This design was run with modified .lib files in place of the original ASAP7 PDK's. Gate delays, capacitances and power were changed (see the excerpt below), so these are not the results of the original ASAP7. The PDK's .lef, .gds and wire RC files are unchanged.

### config.mk
export PLATFORM = asap7
export DESIGN_NAME = ddr_cmd_arbiter_flat
export DESIGN_NICKNAME = d
export VERILOG_FILES = /design/src/rtl/ddr_cmd_arbiter_if.sv /design/src/rtl/ddr_cmd_arbiter.sv /design/src/flat_wrapper.sv
export SDC_FILE = /design/constraint.sdc
export NUM_CORES = 1
export LEC_CHECK = 0
export ABC_AREA = 1
export BC_NLDM_LIB_FILES = /design/modified/asap7sc7p5t_AO_RVT_FF_nldm_211120.lib /design/modified/asap7sc7p5t_INVBUF_RVT_FF_nldm_220122.lib /design/modified/asap7sc7p5t_OA_RVT_FF_nldm_211120.lib /design/modified/asap7sc7p5t_SIMPLE_RVT_FF_nldm_211120.lib /design/modified/asap7sc7p5t_SEQ_RVT_FF_nldm_220123.lib
export BUFFER_PORTS_ARGS = -buffer_cell BUFx2_ASAP7_75t_R
export CORE_AREA = 1.2 1.2 11.6 11.8
export CORNER = BC
export CTS_CLUSTER_DIAMETER = 10
export DETAILED_ROUTE_END_ITERATION = 7
export DIE_AREA = 0 0 12.8 13
export GPL_TIMING_DRIVEN = 0
export PLACE_DENSITY_LB_ADDON = 0.15
export SLEW_MARGIN = 20
export SYNTH_ARGS = -nofsm -noshare
export SYNTH_HDL_FRONTEND = slang
export SYNTH_SLANG_ARGS = --single-unit
### constraint.sdc
# times in ps, capacitances in fF
create_clock -name clk -period 256 [get_ports clk]
set_input_delay 25.6 -clock clk [delete_from_list [all_inputs] [get_ports clk]]
set_output_delay 25.6 -clock clk [all_outputs]
set_load 2 [all_outputs]
### src/rtl/ddr_cmd_arbiter_if.sv
// Command-port bundle between the two clients, the MIG port-0 command FIFO and ddr_cmd_arbiter.
// The slave modport is the arbiter's view; master is the environment driving it.
interface ddr_cmd_arbiter_if;
    logic        c3_calib_done;

    logic        wr_req;
    logic [5:0]  wr_bl;
    logic [29:0] wr_addr;
    logic        wr_ack;

    logic        rd_req;
    logic [5:0]  rd_bl;
    logic [29:0] rd_addr;
    logic        rd_ack;

    logic        c3_p0_cmd_en;
    logic [2:0]  c3_p0_cmd_instr;
    logic [5:0]  c3_p0_cmd_bl;
    logic [29:0] c3_p0_cmd_byte_addr;
    logic        c3_p0_cmd_full;
    logic [6:0]  c3_p0_wr_count;
    logic        c3_p0_wr_underrun;
    logic [6:0]  c3_p0_rd_count;
    logic        c3_p0_rd_overflow;

    logic        err;
    logic        refresh_missed;

    modport slave (
        input  c3_calib_done,
        input  wr_req, wr_bl, wr_addr,
        output wr_ack,
        input  rd_req, rd_bl, rd_addr,
        output rd_ack,
        output c3_p0_cmd_en, c3_p0_cmd_instr, c3_p0_cmd_bl, c3_p0_cmd_byte_addr,
        input  c3_p0_cmd_full, c3_p0_wr_count, c3_p0_wr_underrun,
        input  c3_p0_rd_count, c3_p0_rd_overflow,
        output err, refresh_missed
    );

    modport master (
        output c3_calib_done,
        output wr_req, wr_bl, wr_addr,
        input  wr_ack,
        output rd_req, rd_bl, rd_addr,
        input  rd_ack,
        input  c3_p0_cmd_en, c3_p0_cmd_instr, c3_p0_cmd_bl, c3_p0_cmd_byte_addr,
        output c3_p0_cmd_full, c3_p0_wr_count, c3_p0_wr_underrun,
        output c3_p0_rd_count, c3_p0_rd_overflow,
        input  err, refresh_missed
    );
endinterface

### src/rtl/ddr_cmd_arbiter.sv
// Round-robin write/read command arbiter for MIG port 0, one command per IDLE/ISSUE/GAP round.
// Define DDR_ARB_REFRESH_EN to add the periodic refresh injector (refresh_missed tied 0 otherwise).
module ddr_cmd_arbiter #(
    parameter int unsigned REFRESH_PERIOD = 3120,
    parameter int unsigned AUTO_PRECHARGE = 1
) (
    input logic              clk,
    input logic              rst_n,
    ddr_cmd_arbiter_if.slave bus
);

    localparam logic [2:0] InstrWr  = (AUTO_PRECHARGE != 0) ? 3'b010 : 3'b000;
    localparam logic [2:0] InstrRd  = (AUTO_PRECHARGE != 0) ? 3'b011 : 3'b001;
    localparam logic [2:0] InstrRef = 3'b100;

    typedef enum logic [1:0] {StIdle, StIssue, StGap} state_e;

    state_e      state_q, state_d;
    logic        cmd_en_q, cmd_en_d;
    logic [2:0]  instr_q, instr_d;
    logic [5:0]  bl_q, bl_d;
    logic [27:0] addr_q, addr_d;
    logic        wr_ack_q, wr_ack_d;
    logic        rd_ack_q, rd_ack_d;
    logic        last_wr_q, last_wr_d;
    logic        err_q, err_d;

    logic        wr_elig, rd_elig, pick_wr;
    logic [6:0]  wr_need;
    logic [7:0]  rd_total;
    logic        ref_want;

    // Writes need the whole burst already in the write FIFO; reads need room for it in the read FIFO.
    assign wr_need  = {1'b0, bus.wr_bl} + 7'd1;
    assign wr_elig  = bus.wr_req && (bus.c3_p0_wr_count >= wr_need);
    assign rd_total = {1'b0, bus.c3_p0_rd_count} + {2'b00, bus.rd_bl} + 8'd1;
    assign rd_elig  = bus.rd_req && (rd_total <= 8'd64);
    assign pick_wr  = wr_elig && (!rd_elig || !last_wr_q);

    always_comb begin
        state_d   = state_q;
        cmd_en_d  = 1'b0;
        wr_ack_d  = 1'b0;
        rd_ack_d  = 1'b0;
        instr_d   = instr_q;
        bl_d      = bl_q;
        addr_d    = addr_q;
        last_wr_d = last_wr_q;
        unique case (state_q)
            StIdle: begin
                if (bus.c3_calib_done && !bus.c3_p0_cmd_full &&
                    (ref_want || wr_elig || rd_elig)) begin
                    state_d  = StIssue;
                    cmd_en_d = 1'b1;
                    if (ref_want) begin
                        instr_d = InstrRef;
                        bl_d    = '0;
                        addr_d  = '0;
                    end else if (pick_wr) begin
                        instr_d  = InstrWr;
                        bl_d     = bus.wr_bl;
                        addr_d   = bus.wr_addr[29:2];
                        wr_ack_d = 1'b1;
                    end else begin
                        instr_d  = InstrRd;
                        bl_d     = bus.rd_bl;
                        addr_d   = bus.rd_addr[29:2];
                        rd_ack_d = 1'b1;
                    end
                end
            end
            StIssue: begin
                state_d = StGap;
                if (wr_ack_q || rd_ack_q) begin
                    last_wr_d = wr_ack_q;
                end
            end
            StGap: begin
                state_d = StIdle;
            end
            default: begin
                state_d = StIdle;
            end
        endcase
    end

    assign err_d = err_q || bus.c3_p0_wr_underrun || bus.c3_p0_rd_overflow;

    always_ff @(posedge clk or negedge rst_n) begin
        if (!rst_n) begin
            state_q   <= StIdle;
            cmd_en_q  <= 1'b0;
            instr_q   <= '0;
            bl_q      <= '0;
            addr_q    <= '0;
            wr_ack_q  <= 1'b0;
            rd_ack_q  <= 1'b0;
            last_wr_q <= 1'b0;
            err_q     <= 1'b0;
        end else begin
            state_q   <= state_d;
            cmd_en_q  <= cmd_en_d;
            instr_q   <= instr_d;
            bl_q      <= bl_d;
            addr_q    <= addr_d;
            wr_ack_q  <= wr_ack_d;
            rd_ack_q  <= rd_ack_d;
            last_wr_q <= last_wr_d;
            err_q     <= err_q ? 1'b1 : err_d;
        end
    end

`ifdef DDR_ARB_REFRESH_EN
    localparam int unsigned CntW = (REFRESH_PERIOD > 1) ? $clog2(REFRESH_PERIOD) : 1;
    localparam logic [CntW-1:0] CntLast = CntW'(REFRESH_PERIOD - 1);

    logic [CntW-1:0] ref_cnt_q, ref_cnt_d;
    logic            ref_pend_q, ref_pend_d;
    logic            missed_q, missed_d;
    logic            ref_tick, ref_clear;

    // A refresh in flight is recognisable from the latched instruction; no client uses 3'b100.
    assign ref_clear = (state_q == StIssue) && (instr_q == InstrRef);
    assign ref_want  = ref_pend_q;

    always_comb begin
        ref_cnt_d  = ref_cnt_q;
        ref_tick   = 1'b0;
        ref_pend_d = ref_pend_q;
        missed_d   = missed_q;
        if (bus.c3_calib_done) begin
            if (ref_cnt_q == CntLast) begin
                ref_cnt_d = '0;
                ref_tick  = 1'b1;
            end else begin
                ref_cnt_d = ref_cnt_q + 1'b1;
            end
        end
        if (ref_clear) begin
            ref_pend_d = 1'b0;
        end
        if (ref_tick) begin
            if (ref_pend_q && !ref_clear) begin
                missed_d = 1'b1;
            end
            ref_pend_d = 1'b1;
        end
    end

    always_ff @(posedge clk or negedge rst_n) begin
        if (!rst_n) begin
            ref_cnt_q  <= '0;
            ref_pend_q <= 1'b0;
            missed_q   <= 1'b0;
        end else begin
            ref_cnt_q  <= ref_cnt_d;
            ref_pend_q <= ref_pend_d;
            missed_q   <= missed_d;
        end
    end

    assign bus.refresh_missed = missed_q;
`else
    assign ref_want           = 1'b0;
    assign bus.refresh_missed = 1'b0;
`endif

    assign bus.c3_p0_cmd_en        = cmd_en_q;
    assign bus.c3_p0_cmd_instr     = instr_q;
    assign bus.c3_p0_cmd_bl        = bl_q;
    assign bus.c3_p0_cmd_byte_addr = {addr_q, 2'b00};
    assign bus.wr_ack              = wr_ack_q;
    assign bus.rd_ack              = rd_ack_q;
    assign bus.err                 = err_q;

endmodule

### src/flat_wrapper.sv
// flat-port wrapper written by rule: the top's interface ports become plain ports
module ddr_cmd_arbiter_flat 
#(
    parameter int unsigned REFRESH_PERIOD = 3120,
    parameter int unsigned AUTO_PRECHARGE = 1
)
  (clk, rst_n, bus_c3_calib_done, bus_wr_req, bus_wr_bl, bus_wr_addr, bus_wr_ack, bus_rd_req, bus_rd_bl, bus_rd_addr, bus_rd_ack, bus_c3_p0_cmd_en, bus_c3_p0_cmd_instr, bus_c3_p0_cmd_bl, bus_c3_p0_cmd_byte_addr, bus_c3_p0_cmd_full, bus_c3_p0_wr_count, bus_c3_p0_wr_underrun, bus_c3_p0_rd_count, bus_c3_p0_rd_overflow, bus_err, bus_refresh_missed);
  ddr_cmd_arbiter_if bus_i ();
  input logic clk;
  input logic rst_n;
  input wire logic [$bits(bus_i.c3_calib_done)-1:0] bus_c3_calib_done;
  input wire logic [$bits(bus_i.wr_req)-1:0] bus_wr_req;
  input wire logic [$bits(bus_i.wr_bl)-1:0] bus_wr_bl;
  input wire logic [$bits(bus_i.wr_addr)-1:0] bus_wr_addr;
  output wire logic [$bits(bus_i.wr_ack)-1:0] bus_wr_ack;
  input wire logic [$bits(bus_i.rd_req)-1:0] bus_rd_req;
  input wire logic [$bits(bus_i.rd_bl)-1:0] bus_rd_bl;
  input wire logic [$bits(bus_i.rd_addr)-1:0] bus_rd_addr;
  output wire logic [$bits(bus_i.rd_ack)-1:0] bus_rd_ack;
  output wire logic [$bits(bus_i.c3_p0_cmd_en)-1:0] bus_c3_p0_cmd_en;
  output wire logic [$bits(bus_i.c3_p0_cmd_instr)-1:0] bus_c3_p0_cmd_instr;
  output wire logic [$bits(bus_i.c3_p0_cmd_bl)-1:0] bus_c3_p0_cmd_bl;
  output wire logic [$bits(bus_i.c3_p0_cmd_byte_addr)-1:0] bus_c3_p0_cmd_byte_addr;
  input wire logic [$bits(bus_i.c3_p0_cmd_full)-1:0] bus_c3_p0_cmd_full;
  input wire logic [$bits(bus_i.c3_p0_wr_count)-1:0] bus_c3_p0_wr_count;
  input wire logic [$bits(bus_i.c3_p0_wr_underrun)-1:0] bus_c3_p0_wr_underrun;
  input wire logic [$bits(bus_i.c3_p0_rd_count)-1:0] bus_c3_p0_rd_count;
  input wire logic [$bits(bus_i.c3_p0_rd_overflow)-1:0] bus_c3_p0_rd_overflow;
  output wire logic [$bits(bus_i.err)-1:0] bus_err;
  output wire logic [$bits(bus_i.refresh_missed)-1:0] bus_refresh_missed;
  assign bus_i.c3_calib_done = bus_c3_calib_done;
  assign bus_i.wr_req = bus_wr_req;
  assign bus_i.wr_bl = bus_wr_bl;
  assign bus_i.wr_addr = bus_wr_addr;
  assign bus_wr_ack = bus_i.wr_ack;
  assign bus_i.rd_req = bus_rd_req;
  assign bus_i.rd_bl = bus_rd_bl;
  assign bus_i.rd_addr = bus_rd_addr;
  assign bus_rd_ack = bus_i.rd_ack;
  assign bus_c3_p0_cmd_en = bus_i.c3_p0_cmd_en;
  assign bus_c3_p0_cmd_instr = bus_i.c3_p0_cmd_instr;
  assign bus_c3_p0_cmd_bl = bus_i.c3_p0_cmd_bl;
  assign bus_c3_p0_cmd_byte_addr = bus_i.c3_p0_cmd_byte_addr;
  assign bus_i.c3_p0_cmd_full = bus_c3_p0_cmd_full;
  assign bus_i.c3_p0_wr_count = bus_c3_p0_wr_count;
  assign bus_i.c3_p0_wr_underrun = bus_c3_p0_wr_underrun;
  assign bus_i.c3_p0_rd_count = bus_c3_p0_rd_count;
  assign bus_i.c3_p0_rd_overflow = bus_c3_p0_rd_overflow;
  assign bus_err = bus_i.err;
  assign bus_refresh_missed = bus_i.refresh_missed;
  ddr_cmd_arbiter #(.REFRESH_PERIOD(REFRESH_PERIOD), .AUTO_PRECHARGE(AUTO_PRECHARGE)) u_core (.clk(clk), .rst_n(rst_n), .bus(bus_i));
endmodule
### asap7_excerpts/config.mk
# Excerpt of asap7/config.mk
# A value set with ?= is a default, which the design's own settings replace.
export DONT_USE_CELLS          = *x1p*_ASAP7* *xp*_ASAP7*
export DONT_USE_CELLS          += SDF* ICG*
export PLACE_DENSITY ?= 0.60
export MIN_ROUTING_LAYER       ?= M2
export MIN_CLK_ROUTING_LAYER   ?= M4
export MAX_ROUTING_LAYER       ?= M7
### asap7_excerpts/tech.lef
# Excerpt of asap7/lef/asap7_tech_1x_201209.lef
LAYER M1
  TYPE ROUTING ;
  DIRECTION VERTICAL ;
  PITCH 0.036 ;
  WIDTH 0.018 ;
END M1
LAYER M2
  TYPE ROUTING ;
  DIRECTION HORIZONTAL ;
  WIDTH 0.018 ;
  PITCH 0.045 0.036 ;
END M2
LAYER M3
  TYPE ROUTING ;
  DIRECTION VERTICAL ;
  PITCH 0.036 ;
  WIDTH 0.018 ;
END M3
LAYER M4
  TYPE ROUTING ;
  DIRECTION HORIZONTAL ;
  PITCH 0.048 ;
  WIDTH 0.024 ;
END M4
LAYER M5
  TYPE ROUTING ;
  DIRECTION VERTICAL ;
  PITCH 0.048 ;
  WIDTH 0.024 ;
END M5
LAYER M6
  TYPE ROUTING ;
  DIRECTION HORIZONTAL ;
  PITCH 0.064 ;
  WIDTH 0.032 ;
END M6
LAYER M7
  TYPE ROUTING ;
  DIRECTION VERTICAL ;
  PITCH 0.064 ;
  WIDTH 0.032 ;
  TYPE ROUTING ;
  DIRECTION VERTICAL ;
END M7
# Excerpt of asap7/lef/asap7sc7p5t_28_R_1x_220121a.lef
SITE asap7sc7p5t
  CLASS CORE ;
  SIZE 0.054 BY 0.270 ;
END asap7sc7p5t
### asap7_excerpts/setRC.tcl
# Excerpt of asap7/setRC.tcl
# kohm/um and fF/um, for estimates until the routed wires are extracted.
set_layer_rc -layer M2 -resistance 4.62311E-02 -capacitance 1.84542E-01
set_layer_rc -layer M3 -resistance 3.63251E-02 -capacitance 1.53955E-01
set_layer_rc -layer M4 -resistance 2.03083E-02 -capacitance 1.89434E-01
set_layer_rc -layer M5 -resistance 1.93005E-02 -capacitance 1.71593E-01
set_layer_rc -layer M6 -resistance 1.18619E-02 -capacitance 1.76146E-01
set_layer_rc -layer M7 -resistance 1.25311E-02 -capacitance 1.47030E-01
set_wire_rc -signal -resistance 3.23151E-02 -capacitance 1.73323E-01
set_wire_rc -clock -resistance 5.13971E-02 -capacitance 1.44549E-01
### asap7_excerpts/modified/cells.lib
/* modified .lib: these are not the original PDK's values */
/* Excerpt of the modified library that the flow read. Cells: for some kinds of gate, the type with
   the most instances after synthesis of the first run. Some cells of the worst setup path after
   synthesis of the first run are included. Delay tables are given for some arcs of that path, cut
   to the rows and columns near its slews and loads. The other tables are samples, cut to their
   first index points. Units and nominal conditions, the same in each file, are given once. Other
   cells, attributes and tables are omitted. */
/* /design/modified/asap7sc7p5t_AO_RVT_FF_nldm_211120.lib (modified) */
library (asap7sc7p5t_AO_RVT_FF_nldm_211120) {
  delay_model : table_lookup;
  capacitive_load_unit (1,ff);
  leakage_power_unit : "1pW";
  time_unit : "1ps";
  voltage_unit : "1V";
  nom_voltage : 0.77;
  lu_table_template (delay_template_7x7_x1) {
    variable_1 : input_net_transition;
    variable_2 : total_output_net_capacitance;
  }
  cell (AOI21x1_ASAP7_75t_R) {
    area : 0.11664;
    leakage_power () {
      value : 41.2042;
    }
    pin (Y) {
      direction : output;
      function : "(!A1 * !B) + (!A2 * !B)";
      timing () {
        related_pin : "A2";
        timing_sense : negative_unate;
        timing_type : combinational;
        cell_fall (delay_template_7x7_x1) {
          index_1 ("5, 10, 20, 40");
          index_2 ("1.44, 2.88, 5.76");
          values ( \
            "7.53782, 10.4532, 16.2292", \
            "8.51255, 11.4528, 17.2284", \
            "10.0469, 13.3079, 19.2672", \
            "12.2812, 16.0728, 22.8223" \
          );
        }
      }
    }
    pin (A1) {
      direction : input;
      capacitance : 1.02903;
    }
    pin (A2) {
      direction : input;
      capacitance : 0.904509;
    }
    pin (B) {
      direction : input;
      capacitance : 1.03054;
    }
  }
}
/* /design/modified/asap7sc7p5t_INVBUF_RVT_FF_nldm_220122.lib (modified) */
library (asap7sc7p5t_INVBUF_RVT_FF_nldm_211120) {
  lu_table_template (delay_template_7x7_x1) {
    variable_1 : input_net_transition;
    variable_2 : total_output_net_capacitance;
  }
  power_lut_template (power_template_7x7_x1) {
    variable_1 : input_transition_time;
    variable_2 : total_output_net_capacitance;
  }
  cell (BUFx2_ASAP7_75t_R) {
    area : 0.0729;
    leakage_power () {
      value : 72.1922;
    }
    pin (Y) {
      direction : output;
      function : "A";
    }
    pin (A) {
      direction : input;
      capacitance : 0.617435;
    }
  }
  cell (BUFx6f_ASAP7_75t_R) {
    area : 0.1458;
    pin (Y) {
      direction : output;
      function : "A";
      timing () {
        related_pin : "A";
        timing_sense : positive_unate;
        timing_type : combinational;
        cell_rise (delay_template_7x7_x1) {
          index_1 ("5, 10, 20, 40, 80, 160");
          index_2 ("5.76, 11.52");
          values ( \
            "12.6207, 15.4995", \
            "14.1564, 17.0102", \
            "16.6601, 19.5262", \
            "20.1108, 23.0487", \
            "24.6272, 27.6632", \
            "30.214, 33.4204" \
          );
        }
      }
    }
    pin (A) {
      direction : input;
      capacitance : 1.42648;
    }
  }
  cell (INVx1_ASAP7_75t_R) {
    area : 0.04374;
    leakage_power () {
      value : 27.0714;
    }
    pin (Y) {
      direction : output;
      function : "!A";
      timing () {
        related_pin : "A";
        timing_sense : negative_unate;
        timing_type : combinational;
        cell_rise (delay_template_7x7_x1) {
          index_1 ("5, 10, 20");
          index_2 ("0.72, 1.44, 2.88");
          values ( \
            "6.58952, 9.09509, 14.0014", \
            "8.46473, 11.2287, 16.1129", \
            "11.1185, 14.7899, 20.5751" \
          );
        }
      }
      internal_power () {
        related_pin : "A";
        rise_power (power_template_7x7_x1) {
          index_1 ("5, 10, 20");
          index_2 ("0.72, 1.44, 2.88");
          values ( \
            "0.129575, 0.13345, 0.13663", \
            "0.124758, 0.12709, 0.129451", \
            "0.126441, 0.127352, 0.128112" \
          );
        }
      }
    }
    pin (A) {
      direction : input;
      capacitance : 0.540136;
    }
  }
}
/* /design/modified/asap7sc7p5t_OA_RVT_FF_nldm_211120.lib (modified) */
library (asap7sc7p5t_OA_RVT_FF_nldm_211120) {
  lu_table_template (delay_template_7x7_x1) {
    variable_1 : input_net_transition;
    variable_2 : total_output_net_capacitance;
  }
  power_lut_template (power_template_7x7_x1) {
    variable_1 : input_transition_time;
    variable_2 : total_output_net_capacitance;
  }
  cell (OAI21x1_ASAP7_75t_R) {
    area : 0.11664;
    leakage_power () {
      value : 48.5345;
    }
    pin (Y) {
      direction : output;
      function : "(!A1 * !A2) + (!B)";
      timing () {
        related_pin : "A2";
        timing_sense : negative_unate;
        timing_type : combinational;
        cell_fall (delay_template_7x7_x1) {
          index_1 ("10, 20, 40");
          index_2 ("1.44, 2.88, 5.76");
          values ( \
            "7.50191, 10.0474, 15.0764", \
            "8.83415, 11.6285, 16.8424", \
            "10.7688, 14.0755, 19.8594" \
          );
        }
      }
      internal_power () {
        related_pin : "B";
        when : "(!A1 * A2)";
        rise_power (power_template_7x7_x1) {
          index_1 ("5, 10, 20");
          index_2 ("0.72, 1.44");
          values ( \
            "0.439364, 0.44786", \
            "0.429186, 0.434312", \
            "0.429308, 0.433198" \
          );
        }
      }
    }
    pin (A1) {
      direction : input;
      capacitance : 1.31356;
    }
    pin (A2) {
      direction : input;
      capacitance : 1.14366;
    }
    pin (B) {
      direction : input;
      capacitance : 1.46162;
    }
  }
}
/* /design/modified/asap7sc7p5t_SIMPLE_RVT_FF_nldm_211120.lib (modified) */
library (asap7sc7p5t_SIMPLE_RVT_FF_nldm_250407) {
  lu_table_template (delay_template_7x7) {
    variable_1 : input_net_transition;
    variable_2 : total_output_net_capacitance;
  }
  cell (AND2x4_ASAP7_75t_R) {
    area : 0.1458;
    pin (Y) {
      direction : output;
      function : "(A * B)";
      timing () {
        related_pin : "B";
        timing_sense : positive_unate;
        timing_type : combinational;
        cell_rise (delay_template_7x7) {
          index_1 ("5, 10, 20, 40");
          index_2 ("2.88, 5.76");
          values ( \
            "13.4872, 15.8834", \
            "14.886, 17.2785", \
            "17.3611, 19.7676", \
            "20.5782, 23.0183" \
          );
        }
      }
    }
    pin (A) {
      direction : input;
      capacitance : 0.868783;
    }
    pin (B) {
      direction : input;
      capacitance : 0.837221;
    }
  }
  cell (AND3x1_ASAP7_75t_R) {
    area : 0.08748;
    cell_leakage_power : 58.6789;
    leakage_power () {
      value : 58.6789;
    }
    pin (Y) {
      direction : output;
      function : "(A * B * C)";
    }
    pin (A) {
      direction : input;
      capacitance : 0.503058;
    }
    pin (B) {
      direction : input;
      capacitance : 0.471584;
    }
    pin (C) {
      direction : input;
      capacitance : 0.496971;
    }
  }
  cell (NAND2x1_ASAP7_75t_R) {
    area : 0.08748;
    cell_leakage_power : 46.0044;
    leakage_power () {
      value : 46.0044;
    }
    pin (Y) {
      direction : output;
      function : "(!A) + (!B)";
      timing () {
        related_pin : "B";
        timing_sense : negative_unate;
        timing_type : combinational;
        cell_rise (delay_template_7x7) {
          index_1 ("5, 10, 20");
          index_2 ("0.72, 1.44, 2.88");
          values ( \
            "7.10176, 9.47578, 13.996", \
            "8.89641, 11.3047, 15.8348", \
            "11.4527, 14.6376, 19.6819" \
          );
        }
      }
    }
    pin (A) {
      direction : input;
      capacitance : 1.21925;
    }
    pin (B) {
      direction : input;
      capacitance : 1.22102;
    }
  }
  cell (NOR2x1_ASAP7_75t_R) {
    area : 0.08748;
    cell_leakage_power : 22.4777;
    leakage_power () {
      value : 22.4777;
    }
    pin (Y) {
      direction : output;
      function : "(!A * !B)";
    }
    pin (A) {
      direction : input;
      capacitance : 1.00228;
    }
    pin (B) {
      direction : input;
      capacitance : 1.01585;
    }
  }
  cell (NOR2x2_ASAP7_75t_R) {
    area : 0.1458;
    pin (Y) {
      direction : output;
      function : "(!A * !B)";
      timing () {
        related_pin : "A";
        timing_sense : negative_unate;
        timing_type : combinational;
        cell_fall (delay_template_7x7) {
          index_1 ("10, 20, 40");
          index_2 ("1.44, 2.88, 5.76");
          values ( \
            "10.5583, 12.8306, 17.1839", \
            "13.3945, 16.275, 21.1099", \
            "17.2219, 21.0106, 27.284" \
          );
        }
      }
      timing () {
        related_pin : "B";
        timing_sense : negative_unate;
        timing_type : combinational;
        cell_rise (delay_template_7x7) {
          index_1 ("10, 20, 40");
          index_2 ("1.44, 2.88, 5.76");
          values ( \
            "9.35044, 11.9744, 16.7551", \
            "11.5719, 15.0476, 20.675", \
            "14.5529, 19.0585, 26.425" \
          );
        }
      }
    }
    pin (A) {
      direction : input;
      capacitance : 1.93965;
    }
    pin (B) {
      direction : input;
      capacitance : 2.04845;
    }
  }
  cell (OR2x2_ASAP7_75t_R) {
    area : 0.08748;
    cell_leakage_power : 104.663;
    leakage_power () {
      value : 104.663;
    }
    pin (Y) {
      direction : output;
      function : "(A) + (B)";
      timing () {
        related_pin : "A";
        timing_sense : positive_unate;
        timing_type : combinational;
        cell_rise (delay_template_7x7) {
          index_1 ("5, 10");
          index_2 ("1.44, 2.88");
          values ( \
            "12.9982, 15.1415", \
            "14.4184, 16.5562" \
          );
        }
      }
    }
    pin (A) {
      direction : input;
      capacitance : 0.637272;
    }
    pin (B) {
      direction : input;
      capacitance : 0.634967;
    }
  }
  cell (TIEHIx1_ASAP7_75t_R) {
    area : 0.04374;
    cell_leakage_power : 0.752416;
    leakage_power () {
      value : 0.752416;
    }
    pin (H) {
      direction : output;
      function : "1";
    }
  }
  cell (XOR2x1_ASAP7_75t_R) {
    area : 0.17496;
    cell_leakage_power : 80.0527;
    leakage_power () {
      value : 80.0527;
    }
    pin (Y) {
      direction : output;
      function : "(A * !B) + (!A * B)";
      timing () {
        related_pin : "A";
        timing_sense : non_unate;
        timing_type : combinational;
        cell_rise (delay_template_7x7) {
          index_1 ("5, 10, 20");
          index_2 ("0.72, 1.44");
          values ( \
            "9.67868, 12.0278", \
            "11.0268, 13.3866", \
            "13.1108, 15.8383" \
          );
        }
      }
    }
    pin (A) {
      direction : input;
      capacitance : 1.37736;
    }
    pin (B) {
      direction : input;
      capacitance : 1.37451;
    }
  }
}
/* /design/modified/asap7sc7p5t_SEQ_RVT_FF_nldm_220123.lib (modified) */
library (asap7sc7p5t_SEQ_RVT_FF_nldm_220123) {
  lu_table_template (delay_template_7x7) {
    variable_1 : input_net_transition;
    variable_2 : total_output_net_capacitance;
  }
  power_lut_template (passive_power_template_7x1) {
    variable_1 : input_transition_time;
  }
  cell (DFFASRHQNx1_ASAP7_75t_R) {
    area : 0.37908;
    leakage_power () {
      value : 184.951;
    }
    pin (QN) {
      direction : output;
      function : "IQN";
      timing () {
        related_pin : "CLK";
        timing_sense : non_unate;
        timing_type : rising_edge;
        cell_rise (delay_template_7x7) {
          index_1 ("5, 10");
          index_2 ("0.72, 1.44");
          values ( \
            "40.2689, 44.1186", \
            "41.9203, 45.7811" \
          );
        }
      }
    }
    pin (CLK) {
      direction : input;
      capacitance : 0.402522;
      internal_power () {
        when : "(!D * !RESETN * !SETN * !QN)";
        rise_power (passive_power_template_7x1) {
          index_1 ("5, 10");
          values ( \
            "0.438195, 0.431855" \
          );
        }
      }
    }
    pin (D) {
      direction : input;
      capacitance : 0.498743;
    }
    pin (RESETN) {
      direction : input;
      capacitance : 0.642327;
    }
    pin (SETN) {
      direction : input;
      capacitance : 0.931568;
    }
    ff (IQN,IQNN) {
      clear : "!SETN";
      clocked_on : "CLK";
      next_state : "!D";
      preset : "!RESETN";
    }
  }
}
Results with the modified .lib:
== Yosys cells after proc, flatten, opt, wreduce, memory -nomap -nowiden ==
Index checks and enable logic that the tools add are counted.

* Register bits: 44
* Input port bits: 94
* Output and inout bits: 44
* Word-level logic and storage cells: 46

* Add/sub/neg operators: 3
* Order comparisons: 2
* Eq/ne operators: 2
* Mux-type cells: 14
* Reductions and logical operators: 16

{| class="wikitable"
|+ Operators with widths
! kind !! count
|-
| 28-bit two-way mux || 1
|-
| 1-bit two-way mux || 10
|-
| 7-bit by 6-bit adder with 8-bit output || 1
|-
| 8-bit by 1-bit adder with 8-bit output (second input constant) || 1
|-
| 8-bit by 7-bit less-or-equal comparator with 1-bit output (second input constant) || 1
|-
| 6-bit by 1-bit adder with 7-bit output (second input constant) || 1
|-
| 7-bit >= comparator || 1
|-
| 6-bit two-way mux || 1
|-
| 1-bit logical AND || 5
|-
| 1-bit logical OR || 5
|-
| 2-bit one-hot mux with 2 select lines || 1
|-
| 2-bit AND reduction || 2
|-
| 1-bit zero test || 3
|-
| 2-bit by 1-bit equality test with 1-bit output (second input constant) || 1
|-
| 2-bit zero test || 1
|-
| 2-bit two-way mux || 1
|-
| 2-bit by 1-bit inequality test with 1-bit output (second input constant) || 1
|}

== Longest topological paths before layout ==
Gate-level depths: netlist of the first run.

* Depth in word-level cells: 10
* Gate-level depth with buffers: 12

== Least setup slack after synthesis of the first run ==
No wires, ideal clock.

* Kind: input -> register
* From: input port bus_wr_bl[0]
* To: register u_core.addr_q[0]
* Library setup time: 16.6 ps
* Arrival time: 203.8 ps
* Slack: 35.6 ps
* Cell stages on the path: 12
* Buffers on the path: 2
* Cells stage by stage: BUFx6f AND2x4 AND3x4 AOI21x1 NOR2x2 NOR2x2 NAND2x1 AOI21x1 OAI21x1 BUFx6f OAI21x1 OAI21x1

* Word-level cells in the longest chain between the ends: 6
* Elaborated cells between the ends (all ways): 8
* Classes of those cells: add/sub: 1; order compare: 1; mux: 1; reduce/logical: 5

{| class="wikitable"
|+ Ends and longest elaborated chain
! what !! RTL line !! text
|-
| start, declared || flat_wrapper.sv:13 || <nowiki>input wire logic [$bits(bus_i.wr_bl)-1:0] bus_wr_bl;</nowiki>
|-
| 6-bit by 1-bit adder with 7-bit output * || ddr_cmd_arbiter.sv:34 || <nowiki>assign wr_need = {1'b0, bus.wr_bl} + 7'd1;</nowiki>
|-
| 7-bit >= comparator * || ddr_cmd_arbiter.sv:35 || <nowiki>assign wr_elig = bus.wr_req && (bus.c3_p0_wr_count >= wr_need);</nowiki>
|-
| 1-bit logical AND * || ddr_cmd_arbiter.sv:35 ||
|-
| 1-bit logical OR || ddr_cmd_arbiter.sv:52 || <nowiki>(ref_want || wr_elig || rd_elig)) begin</nowiki>
|-
| 1-bit logical AND || ddr_cmd_arbiter.sv:51 || <nowiki>if (bus.c3_calib_done && !bus.c3_p0_cmd_full &&</nowiki>
|-
| 2-bit AND reduction (no line) || n/a ||
|-
| end signal, assigned || ddr_cmd_arbiter.sv:105 || <nowiki>addr_q <= addr_d;</nowiki>
|-
| end, declared || ddr_cmd_arbiter.sv:22 || <nowiki>logic [27:0] addr_q, addr_d;</nowiki>
|}

Mark *: on every way between the ends. The rest lies on a longest branch, timed or not.
A chain may end at the register's enable or synchronous reset.

== Worst setup path after layout of the first run ==
* From: input port bus_wr_bl[0]
* To: register u_core.addr_q[6]

Same word-level chain as after synthesis.

== The excerpt's cells in the synthesized netlist of the first run ==
{| class="wikitable"
|+ Cells by type
! cell type !! count !! area (um2)
|-
| OAI21x1 || 152 || 17.729
|-
| INVx1 || 95 || 4.155
|-
| DFFASRHQNx1 || 43 || 16.300
|-
| BUFx2 || 16 || 1.166
|-
| BUFx6f || 9 || 1.312
|-
| AOI21x1 || 9 || 1.050
|-
| NOR2x1 || 8 || 0.700
|-
| NAND2x1 || 7 || 0.612
|-
| NOR2x2 || 3 || 0.437
|-
| AND3x1 || 3 || 0.262
|-
| AND2x4 || 2 || 0.292
|-
| OR2x2 || 2 || 0.175
|-
| XOR2x1 || 1 || 0.175
|-
| TIEHIx1 || 1 || 0.044
|-
| types not in the excerpt (14) || 24 || 2.858
|-
| total || 375 || 47.268
|}

== Worst setup path after synthesis of the first run, arc by arc ==
No wires, ideal clock.

* Kind: input -> register
* Input arrival: 25.6 ps

{| class="wikitable"
|+ Arcs
! cell type !! pins !! edges !! slew at the input (ps) !! output load (fF) !! arc delay (ps) !! output arrival (ps)
|-
| BUFx6f || A->Y || rise->rise || 0.0 || 10.20 || 13.3 || 38.9
|-
| AND2x4 || B->Y || rise->rise || 13.3 || 2.57 || 15.4 || 54.4
|-
| AND3x4 || A->Y || rise->rise || 7.6 || 2.95 || 18.9 || 73.3
|-
| AOI21x1 || A2->Y || rise->fall || 10.1 || 3.07 || 11.9 || 85.1
|-
| NOR2x2 || B->Y || fall->rise || 18.4 || 2.67 || 14.1 || 99.2
|-
| NOR2x2 || A->Y || rise->fall || 18.0 || 2.13 || 14.1 || 113.3
|-
| NAND2x1 || B->Y || fall->rise || 15.3 || 0.90 || 11.0 || 124.3
|-
| AOI21x1 || A2->Y || rise->fall || 14.0 || 2.61 || 11.6 || 135.9
|-
| OAI21x1 || A2->Y || fall->rise || 16.9 || 9.99 || 29.7 || 165.6
|-
| BUFx6f || A->Y || rise->rise || 54.6 || 11.42 || 24.7 || 190.3
|-
| OAI21x1 || A2->Y || rise->fall || 15.6 || 1.46 || 8.3 || 198.6
|-
| OAI21x1 || B->Y || fall->rise || 14.1 || 0.50 || 5.2 || 203.8
|}

* Arrival time: 203.8 ps
* Required time: 239.4 ps
* Slack: 35.6 ps

Results with the modified .lib:
==> flow_summary.ini, run 1 <==
[run_status]
status = finished, final reports clean

[synthesis]
ys_top_cells_by_count = OAI21x1, INVx1, DFFASRHQNx1, BUFx2
yosys.area.top_type_share_pct = 37.5
synthMostInstantiatedCell = OAI21x1
ys_warn_count = 1
synth_seq_area_share_pct = 34.5
syn_area_um2 = 47.3
ys_types = 28
ys_ff_latch = 43
synthFlopType = DFFASRHQNx1
yosys-top-cells-area = OAI21x1, DFFASRHQNx1, INVx1
async_reset_ff_share_pct = 100
synth_cells = 375
postSynthAreaPerCell_um2 = 0.126
synth_top_area_cell = OAI21x1

[floorplanning]
die_x_um = 12.8
initial_core_util_pct = 44.7
core_um2 = 106
dieArea_um2 = 166
die_h_um = 13
rows = 38
pin_count = 138

[timing]
period_needed_ps = 213
min_period_over_period_pct = 83.3
finalWorstSetupSlack_ps = 42.9
max_freq_mhz = 4690
worstMarginPinSlew_ps = 129
fin_skew_ps = 3.20
whs_ps = 2.31
setup_tns_ps = 0
relSlewSlack_pct = 59.6
rsz0062_at_grt = no
setup_viol = 0
hold_viol = 0
drv_slew = 0

[setup_path]
critPathArrivalTime_ps = 237
required_ps = 280
crit_fanout = 10
start_kind = input port
cp-end-kind = flop
critPathKind = in -> reg

[global_route]
grt_use_total_pct = 8.36
grt_pass1_vias = 3938
grt_overflow = 0
grt_max_degree = 44
grt_pass1_wl_mm = 1.81

[power_and_ir_drop]
p_switching_uw = 377
swShare_pct = 38.1
p_int_uw = 611
peakVddDrop_mv = 5.23
pwr-share-clk_pct = 12.4
combPwrFrac_pct = 46.5
sequentialPowerShare_pct = 41.1
p_per_area_nw_per_um2 = 15400
total_power_uw = 988
power.leakage_nw = 21.4

[final_layout]
drive_gt1_share_pct = 35.9
multi_input_area_um2 = 24.0
n_antenna_cell = 0
ff_latch_area_um2 = 16.3
instances_no_fill = 667
area.growth.synth_to_final_pct = 35.4
fin_util_pct = 60.5
finalNetCount = 684
finalInstanceArea_um2 = 64.0
fill_cells = 627

[drt]
wl_per_cell_um = 1.69
drt_wl_total_mm = 1.13
drtIter0Drc = 61
drt_pass1_iterations = 3
routed_via_density = 5.89
drc = 0
ant_nets = 0
vias = 3928

[clock_network]
clk_pin_slew_worst_paths_ps = 28
root_buffer = BUFx2
cts_tree = built
cts_buffers = 5
post_cts_resized = 0
clkLatencyLatePin_ps = 39
cts.path.max_buffers = 2
postCtsSetupRepairBufs = 0
h-tree-depth = 2
cts_sinks = 43

[hold_path]
hold_path_class = in -> reg

[flow_run]
maxCapViolCount = 0

[placed_design]
io_buffers = 126
dpl-instance-area_um2 = 60.6
place_hpwl_um = 890
gp_congestion = 0.542
dp_cells = 622
place_ws_ps = 16.0
[worst max-delay path, cell delays in order]
cell and delay [ps]:
BUFx2 11, BUFx6f 16, AND2x4 16, AND3x4 20, AOI21x1 12, NOR2x2 15
NOR2x2 15, NAND2x1 12, AOI21x1 13, OAI21x1 34, BUFx6f 26, OAI21x1 9
OAI21x1 6
[power groups by stage]
stage / clock, mW / sequential (mW) / combinational [mW]
after floorplan: 0 / 0.413 / 0.316
after global placement: 0 / 0.415 / 0.447
after detailed placement: 0 / 0.416 / 0.451
after CTS: 0.124 / 0.406 / 0.464
after global routing: 0.130 / 0.410 / 0.486
final: 0.123 / 0.406 / 0.459
[timing repair]
action,CTS,global route
endpoints found under the setup margin,0,0
hold buffers,35,2
hold endpoints to repair,34,2
[cell type report]
class | instances | share of cell area, %
Multi-Input combinational cell | 207 | 37.6
Sequential cell | 43 | 25.5
Timing Repair Buffer | 163 | 18.6
Inverter | 97 | 6.67
Buffer | 26 | 4.01
Tap cell | 76 | 3.46
Tie cell | 47 | 3.21
Clock buffer | 6 | 0.752
Clock inverter | 2 | 0.296
[per-layer routing]
metal  GRT usage (%)  vias to the layer above  wire length, um
M7                 0                        -                0
M6                 0                        0                0
M5              2.34                        0               51
M4              3.15                       72              109
M3              17.6                      212              563
M2              17.5                     2074              403
M1                 -                     1570                -
[placed cells by master (no fill, tap or decap), types with 2 or more instances in the layout]
cell,instances
AOI22x1,2
INVx2,2
OR2x2,2
AND2x4,2
NOR2x2,3
OAI22x1,2
NAND3x1,3
NOR2x1,8
NAND2x1,7
AO21x1,3
AOI211x1,2
AOI21x1,9
DFFASRHQNx1,43
TIELOx1,4
BUFx2,184
INVx1,95
OR3x1,2
TIEHIx1,43
OAI21x1,152
AND3x1,3
OA21x2,2
BUFx6f,9
[logic make-up (layout without fill, tap and decap cells)]
group | Yosys count | in the layout | share of synthesized area [%]
buf+inv | 123 | 294 | 14.5
xor+xnor | 1 | 1 | 0.370
other cells | 2 | 47 | 0.185
flops | 43 | 43 | 34.5
compound gates | 173 | 173 | 42.9
simple gates | 33 | 33 | 7.56
[path summary, 6_finish.rpt]
check	to	cells after the start	start	slack, ps
min in group asynchronous	u_core.addr_q[24]	2	rst_n	6
worst max register to register	u_core.addr_q[27]	5	u_core.last_wr_q	55
worst min register to register	u_core.bus.c3_p0_cmd_instr[1]	1	u_core.bus.c3_p0_cmd_instr[1]	42
worst min-delay path	u_core.addr_q[12]	5	bus_rd_addr[14]	2
max in group asynchronous	u_core.bus.c3_p0_cmd_bl[5]	2	rst_n	215
worst max-delay path	u_core.addr_q[6]	13	bus_wr_bl[0]	43
[flip-flops by register name, summed over array words and instances, names as in the netlist, 2 cells and up]
| register | cells |
|---|---|
| u_core.bus.c3_p0_cmd_instr | 2 |
| u_core.state_q | 2 |
| u_core.bus.c3_p0_cmd_bl | 6 |
| u_core.addr_q | 28 |
Power figures use the tool's default switching activity.
==> run 2, diff against run 1 <==
==> constraint.sdc (replaced) <==
# times in ps, capacitances in fF
create_clock -name clk -period 200 [get_ports clk]
set_input_delay 20 -clock clk [delete_from_list [all_inputs] [get_ports clk]]
set_output_delay 20 -clock clk [all_outputs]
set_load 2 [all_outputs]
Results with the modified .lib:
==> flow_summary.ini, run 2 (synthesized netlist as in run 1, its figures left out) <==
[timing]
period_needed_ps = 191
drv_slew = 0
worstMarginPinSlew_ps = 130
relSlewSlack_pct = 59.5
fin_skew_ps = 3.19
whs_ps = 1.06
finalWorstSetupSlack_ps = 9.04
min_period_over_period_pct = 95.5
rsz0062_at_grt = no
max_freq_mhz = 5240
hold_viol = 0
setup_viol = 0

[final_layout]
fill_cells = 599
final_common_cell = BUFx2
n_antenna_cell = 0
layout_common_cells = BUFx2, OAI21x1, INVx1
multi_input_area_um2 = 24.1
drive_gt1_share_pct = 40.9
finalInstanceArea_um2 = 68.0
ff_latch_area_um2 = 16.3
largest_register = u_core.addr_q
fin_util_pct = 64.2
finalNetCount = 733
largest_reg_flops = 28
area.growth.synth_to_final_pct = 43.8

[setup_path]
cp-end-kind = flop
critPathArrivalTime_ps = 216
r2r_start = u_core.state_q[0]
critPathKind = in -> reg
crit_fanout = 10
start_kind = input port
required_ps = 225
r2r_slack_ps = 11
reg2reg_depth = 5
r2r-end = u_core.addr_q[22]

[global_route]
m2_usage_pct = 17.8
grt_pass1_vias = 4217
m4_usage_pct = 3.19
grt_max_degree = 44
grt_overflow = 0
grt_util_m3_pct = 17.6
grt_pass1_wl_mm = 1.88
top_usage_layer = M2
grt_use_total_pct = 8.60

[hold_path]
holdPathEnd = u_core.addr_q[24]
hold_path_class = in -> reg
hp-start = bus_wr_addr[26]
whs_path_depth = 4

[clock_network]
postCtsSetupRepairBufs = 0
clk_pin_slew_worst_paths_ps = 26
cts.path.max_buffers = 2
h-tree-depth = 2
root_buffer = BUFx2
clkLatencyLatePin_ps = 38
cts_sinks = 43
cts_tree = built
cts_buffers = 5

[flow_run]
maxCapViolCount = 0

[placed_design]
io_buffers = 126
place_hpwl_um = 886
dpl-instance-area_um2 = 61.0
place_ws_ps = -33.0
gp_congestion = 0.554

[power_and_ir_drop]
total_power_mw = 1.29
power.leakage_nw = 23.5
p_per_area_nw_per_um2 = 18900
peakVddDrop_mv = 6.45

[drt]
routed-wl-m3_um = 580
drt_wl_total_mm = 1.16
vias = 4211
wl_per_cell_um = 1.61
m2Wirelength_um = 400
routed_via_density = 5.88
drtIter0Drc = 35
drc = 0
wl_m4_um = 100
drt_pass1_iterations = 2
ant_nets = 0

[run_status]
status = finished, final reports clean

[floorplanning]
pin_count = 138
core_um2 = 106
die_x_um = 12.8
die_h_um = 13
rows = 38
initial_core_util_pct = 44.7
dieArea_um2 = 166
[run 2: where the power goes]
group          leakage (nW)  internal [mW]  switching, mW  total, mW
clock                 0.361         0.0514          0.102      0.154
sequential             4.74          0.499         0.0211      0.520
combinational          18.4          0.250          0.365      0.615
total                  23.5          0.800          0.488       1.29
[run 2: through the flow]
step / instances / TNS, ps
2_1_floorplan: 420 / -366
3_3_place_gp: 622 / -1034
3_5_place_dp: 622 / -1089
4_1_cts: 708 / 0
5_1_grt: 716 / 0
6_report: 716 / 0
[run 2: critical path: stages]
cell	delay, ps
BUFx2	14
AND2x4	15
AND3x4	20
AOI21x1	12
NOR2x2	15
NOR2x2	13
NAND2x1	12
AOI21x1	12
OAI21x1	33
BUFx6f	27
OAI21x1	9
OAI21x1	6
[run 2: layer usage]
layer | vias to the layer above | part of all wire, %
M7 | - | 0
M6 | 0 | 0
M5 | 0 | 6.5
M4 | 84 | 8.7
M3 | 242 | 50
M2 | 2218 | 35
M1 | 1667 | -
[run 2: worst max path at each step]
stage,startpoint,endpoint,slack (ps),cells after the start
2_1_floorplan,bus_wr_bl[0],u_core.addr_q[17],-12,12
3_3_place_gp,bus_wr_bl[3],u_core.bus.c3_p0_cmd_instr[0],-31,12
3_5_place_dp,bus_wr_bl[3],u_core.addr_q[21],-33,12
4_1_cts,u_core.last_wr_q,u_core.addr_q[19],1,5
5_1_grt,bus_wr_bl[3],u_core.addr_q[21],2,12
6_report,bus_wr_bl[3],u_core.addr_q[5],9,12
[run 2: layout make-up]
cell class                 count  share of cell area, %
tap                           76                   3.26
inverter                      97                   6.28
tie                           47                   3.02
timing repair buffer         212                   22.7
multi-input combinational    207                   35.4
buffer                        26                   4.31
sequential                    43                   24.0
clock inverter                 2                  0.257
clock buffer                   6                  0.708
[run 2: what timing repair did]
item | 4_1_cts | 5_1_grt
hold buffers | 78 | 8
setup endpoints to repair | 0 | 30
endpoints found under the hold margin | 49 | 8
gates resized for setup | 0 | 1
==> run 3, diff against run 2 <==
--- a/config.mk
+++ b/config.mk
@@ -8,11 +8,11 @@
 export ABC_AREA = 1
 export BC_NLDM_LIB_FILES = /design/modified/asap7sc7p5t_AO_RVT_FF_nldm_211120.lib /design/modified/asap7sc7p5t_INVBUF_RVT_FF_nldm_220122.lib /design/modified/asap7sc7p5t_OA_RVT_FF_nldm_211120.lib /design/modified/asap7sc7p5t_SIMPLE_RVT_FF_nldm_211120.lib /design/modified/asap7sc7p5t_SEQ_RVT_FF_nldm_220123.lib
 export BUFFER_PORTS_ARGS = -buffer_cell BUFx2_ASAP7_75t_R
-export CORE_AREA = 1.2 1.2 11.6 11.8
+export CORE_AREA = 1.2 1.2 13.6 10.1
 export CORNER = BC
 export CTS_CLUSTER_DIAMETER = 10
 export DETAILED_ROUTE_END_ITERATION = 7
-export DIE_AREA = 0 0 12.8 13
+export DIE_AREA = 0 0 14.8 11.3
 export GPL_TIMING_DRIVEN = 0
 export PLACE_DENSITY_LB_ADDON = 0.15
 export SLEW_MARGIN = 20
Results with the modified .lib:
==> flow_summary.ini, run 3 (synthesized netlist as in run 1, its figures left out) <==
[run_status]
status = finished, final reports clean

[hold_path]
hp-start = bus_wr_bl[2]
whs_path_depth = 4
hold_path_class = in -> reg
holdPathEnd = u_core.bus.c3_p0_cmd_bl[2]

[placed_design]
place_hpwl_um = 906
place_ws_ps = -35.2
io_buffers = 126
gp_congestion = 0.558
dpl-instance-area_um2 = 60.7

[power_and_ir_drop]
p_switching_uw = 489
combPwrFrac_pct = 47.4
p_int_uw = 818
pwr-share-clk_pct = 12.7
peakVddDrop_mv = 5.41
sequentialPowerShare_pct = 39.9
p_per_area_nw_per_um2 = 19200
swShare_pct = 37.4
power.leakage_nw = 23.8

[setup_path]
crit_fanout = 10
cp-end-kind = flop
crit_buf_inv = 2
r2r_start = u_core.state_q[0]
r2r_slack_ps = 12
required_ps = 226
slowest_delay_ps = 34
crit_family = simple AND/OR/NAND/NOR gates
r2r-end = u_core.addr_q[21]
reg2reg_depth = 5
critPathKind = in -> reg
crit_chain = BUFx2 > AND2x4 > AND3x4 > AOI21x1 > NOR2x2 > NOR2x2 > NAND2x1 > AOI21x1 > OAI21x1 > BUFx6f > OAI21x1 > OAI21x1
start_kind = input port
crit_top_cell = OAI21x1
critPathSlowestCell = OAI21x1
critPathArrivalTime_ps = 220

[global_route]
grt_pass1_vias = 4274
grt_overflow = 0
grt_max_degree = 44
grt_pass1_wl_mm = 1.93
grt_use_total_pct = 9.04

[final_layout]
area.growth.synth_to_final_pct = 44.2
drive_gt1_share_pct = 41.5
layout_common_cells = BUFx2, OAI21x1, INVx1
finalNetCount = 739
finalInstanceArea_um2 = 68.2
final_common_cell = BUFx2
largest_register = u_core.addr_q
fill_cells = 599
largest_reg_flops = 28
n_antenna_cell = 0

[floorplanning]
die_x_um = 14.8
dieArea_um2 = 167
die_h_um = 11.3
initial_core_util_pct = 44.4
core_um2 = 106
rows = 32
pin_count = 138

[clock_network]
cts.path.max_buffers = 2
cts_sinks = 43
clk_pin_slew_worst_paths_ps = 16
root_buffer = BUFx4
h-tree-depth = 2
cts_tree = built
cts_buffers = 5
postCtsSetupRepairBufs = 0
clkLatencyLatePin_ps = 41

[timing]
period_needed_ps = 194
finalWorstSetupSlack_ps = 6.45
min_period_over_period_pct = 96.8
fin_skew_ps = 2.44
relSlewSlack_pct = 59.2
max_freq_mhz = 5170
setup_tns_ps = 0
setup_viol = 0
rsz0062_at_grt = no
worstMarginPinSlew_ps = 131
hold_viol = 0
drv_slew = 0

[drt]
drtIter0Drc = 51
wl_per_cell_um = 1.70
routed_via_density = 6.02
drc = 0
drt_wl_total_mm = 1.21
wl_m4_um = 124
vias = 4275
m2Wirelength_um = 434
routed-wl-m3_um = 573
ant_nets = 0
drt_pass1_iterations = 2

[flow_run]
maxCapViolCount = 0
-- run 3: routing by layer --
layer  vias up  share of wire, %  GRT usage (%)
M2        2261                36           18.9
M7           -                 0              0
M4          79                10           3.71
M1        1680                 -              -
M6           0                 0              0
M5           0               6.3           3.24
M3         255                47           18.3
-- run 3: what timing repair did --
item	4_1_cts	5_1_grt
gates resized for setup	0	1
hold buffers	88	4
hold endpoints to repair	53	4
endpoints found under the setup margin	0	28
-- run 3: worst max path at each step --
stage / start / to / slack, ps / cells after the start
finish: bus_wr_bl[3] / u_core.addr_q[21] / 6 / 12
global route: bus_wr_bl[3] / u_core.addr_q[21] / 1 / 12
CTS: u_core.last_wr_q / u_core.bus.c3_p0_cmd_bl[0] / 2 / 5
detailed placement: bus_wr_bl[3] / u_core.addr_q[17] / -35 / 12
global placement: bus_wr_bl[3] / u_core.addr_q[21] / -34 / 12
floorplan: bus_wr_bl[0] / u_core.addr_q[17] / -12 / 12
-- run 3: stage by stage --
step | total power, mW | std cells | utilization, % | hold slack [ps]
3_3_place_gp | 1.11 | 610 | 57.0 | 33.1
2_1_floorplan | 0.936 | 420 | - | 1.58
3_5_place_dp | 1.11 | 610 | 57.0 | 33.2
5_1_grt | 1.36 | 710 | 64.1 | 0.525
4_1_cts | 1.31 | 706 | 63.7 | 0.115
6_report | 1.31 | 710 | 64.1 | 1.03
-- run 3: power by group through the flow --
stage | Sequential, mW | Combinational [mW] | Clock [mW]
6_report | 0.521 | 0.620 | 0.166
5_1_grt | 0.524 | 0.654 | 0.179
4_1_cts | 0.521 | 0.621 | 0.169
3_5_place_dp | 0.531 | 0.581 | 0
3_3_place_gp | 0.531 | 0.575 | 0
2_1_floorplan | 0.529 | 0.407 | 0
-- run 3: layout make-up --
cell class / instances / area [um2] / area share, %
multi-input cells: 207 / 24.1 / 35.4
clock inverters: 3 / 0.233 / 0.342
clock buffers: 5 / 0.510 / 0.749
tie cells: 47 / 2.06 / 3.02
repair buffers: 218 / 15.9 / 23.3
flip-flops and latches: 43 / 16.3 / 23.9
well taps: 64 / 1.87 / 2.74
inverters: 97 / 4.27 / 6.27
plain buffers: 26 / 2.93 / 4.30
-- run 3: worst min-delay path: stages --
cell,delay (ps)
BUFx12f,10
BUFx2,13
OAI21x1,8
OAI21x1,5
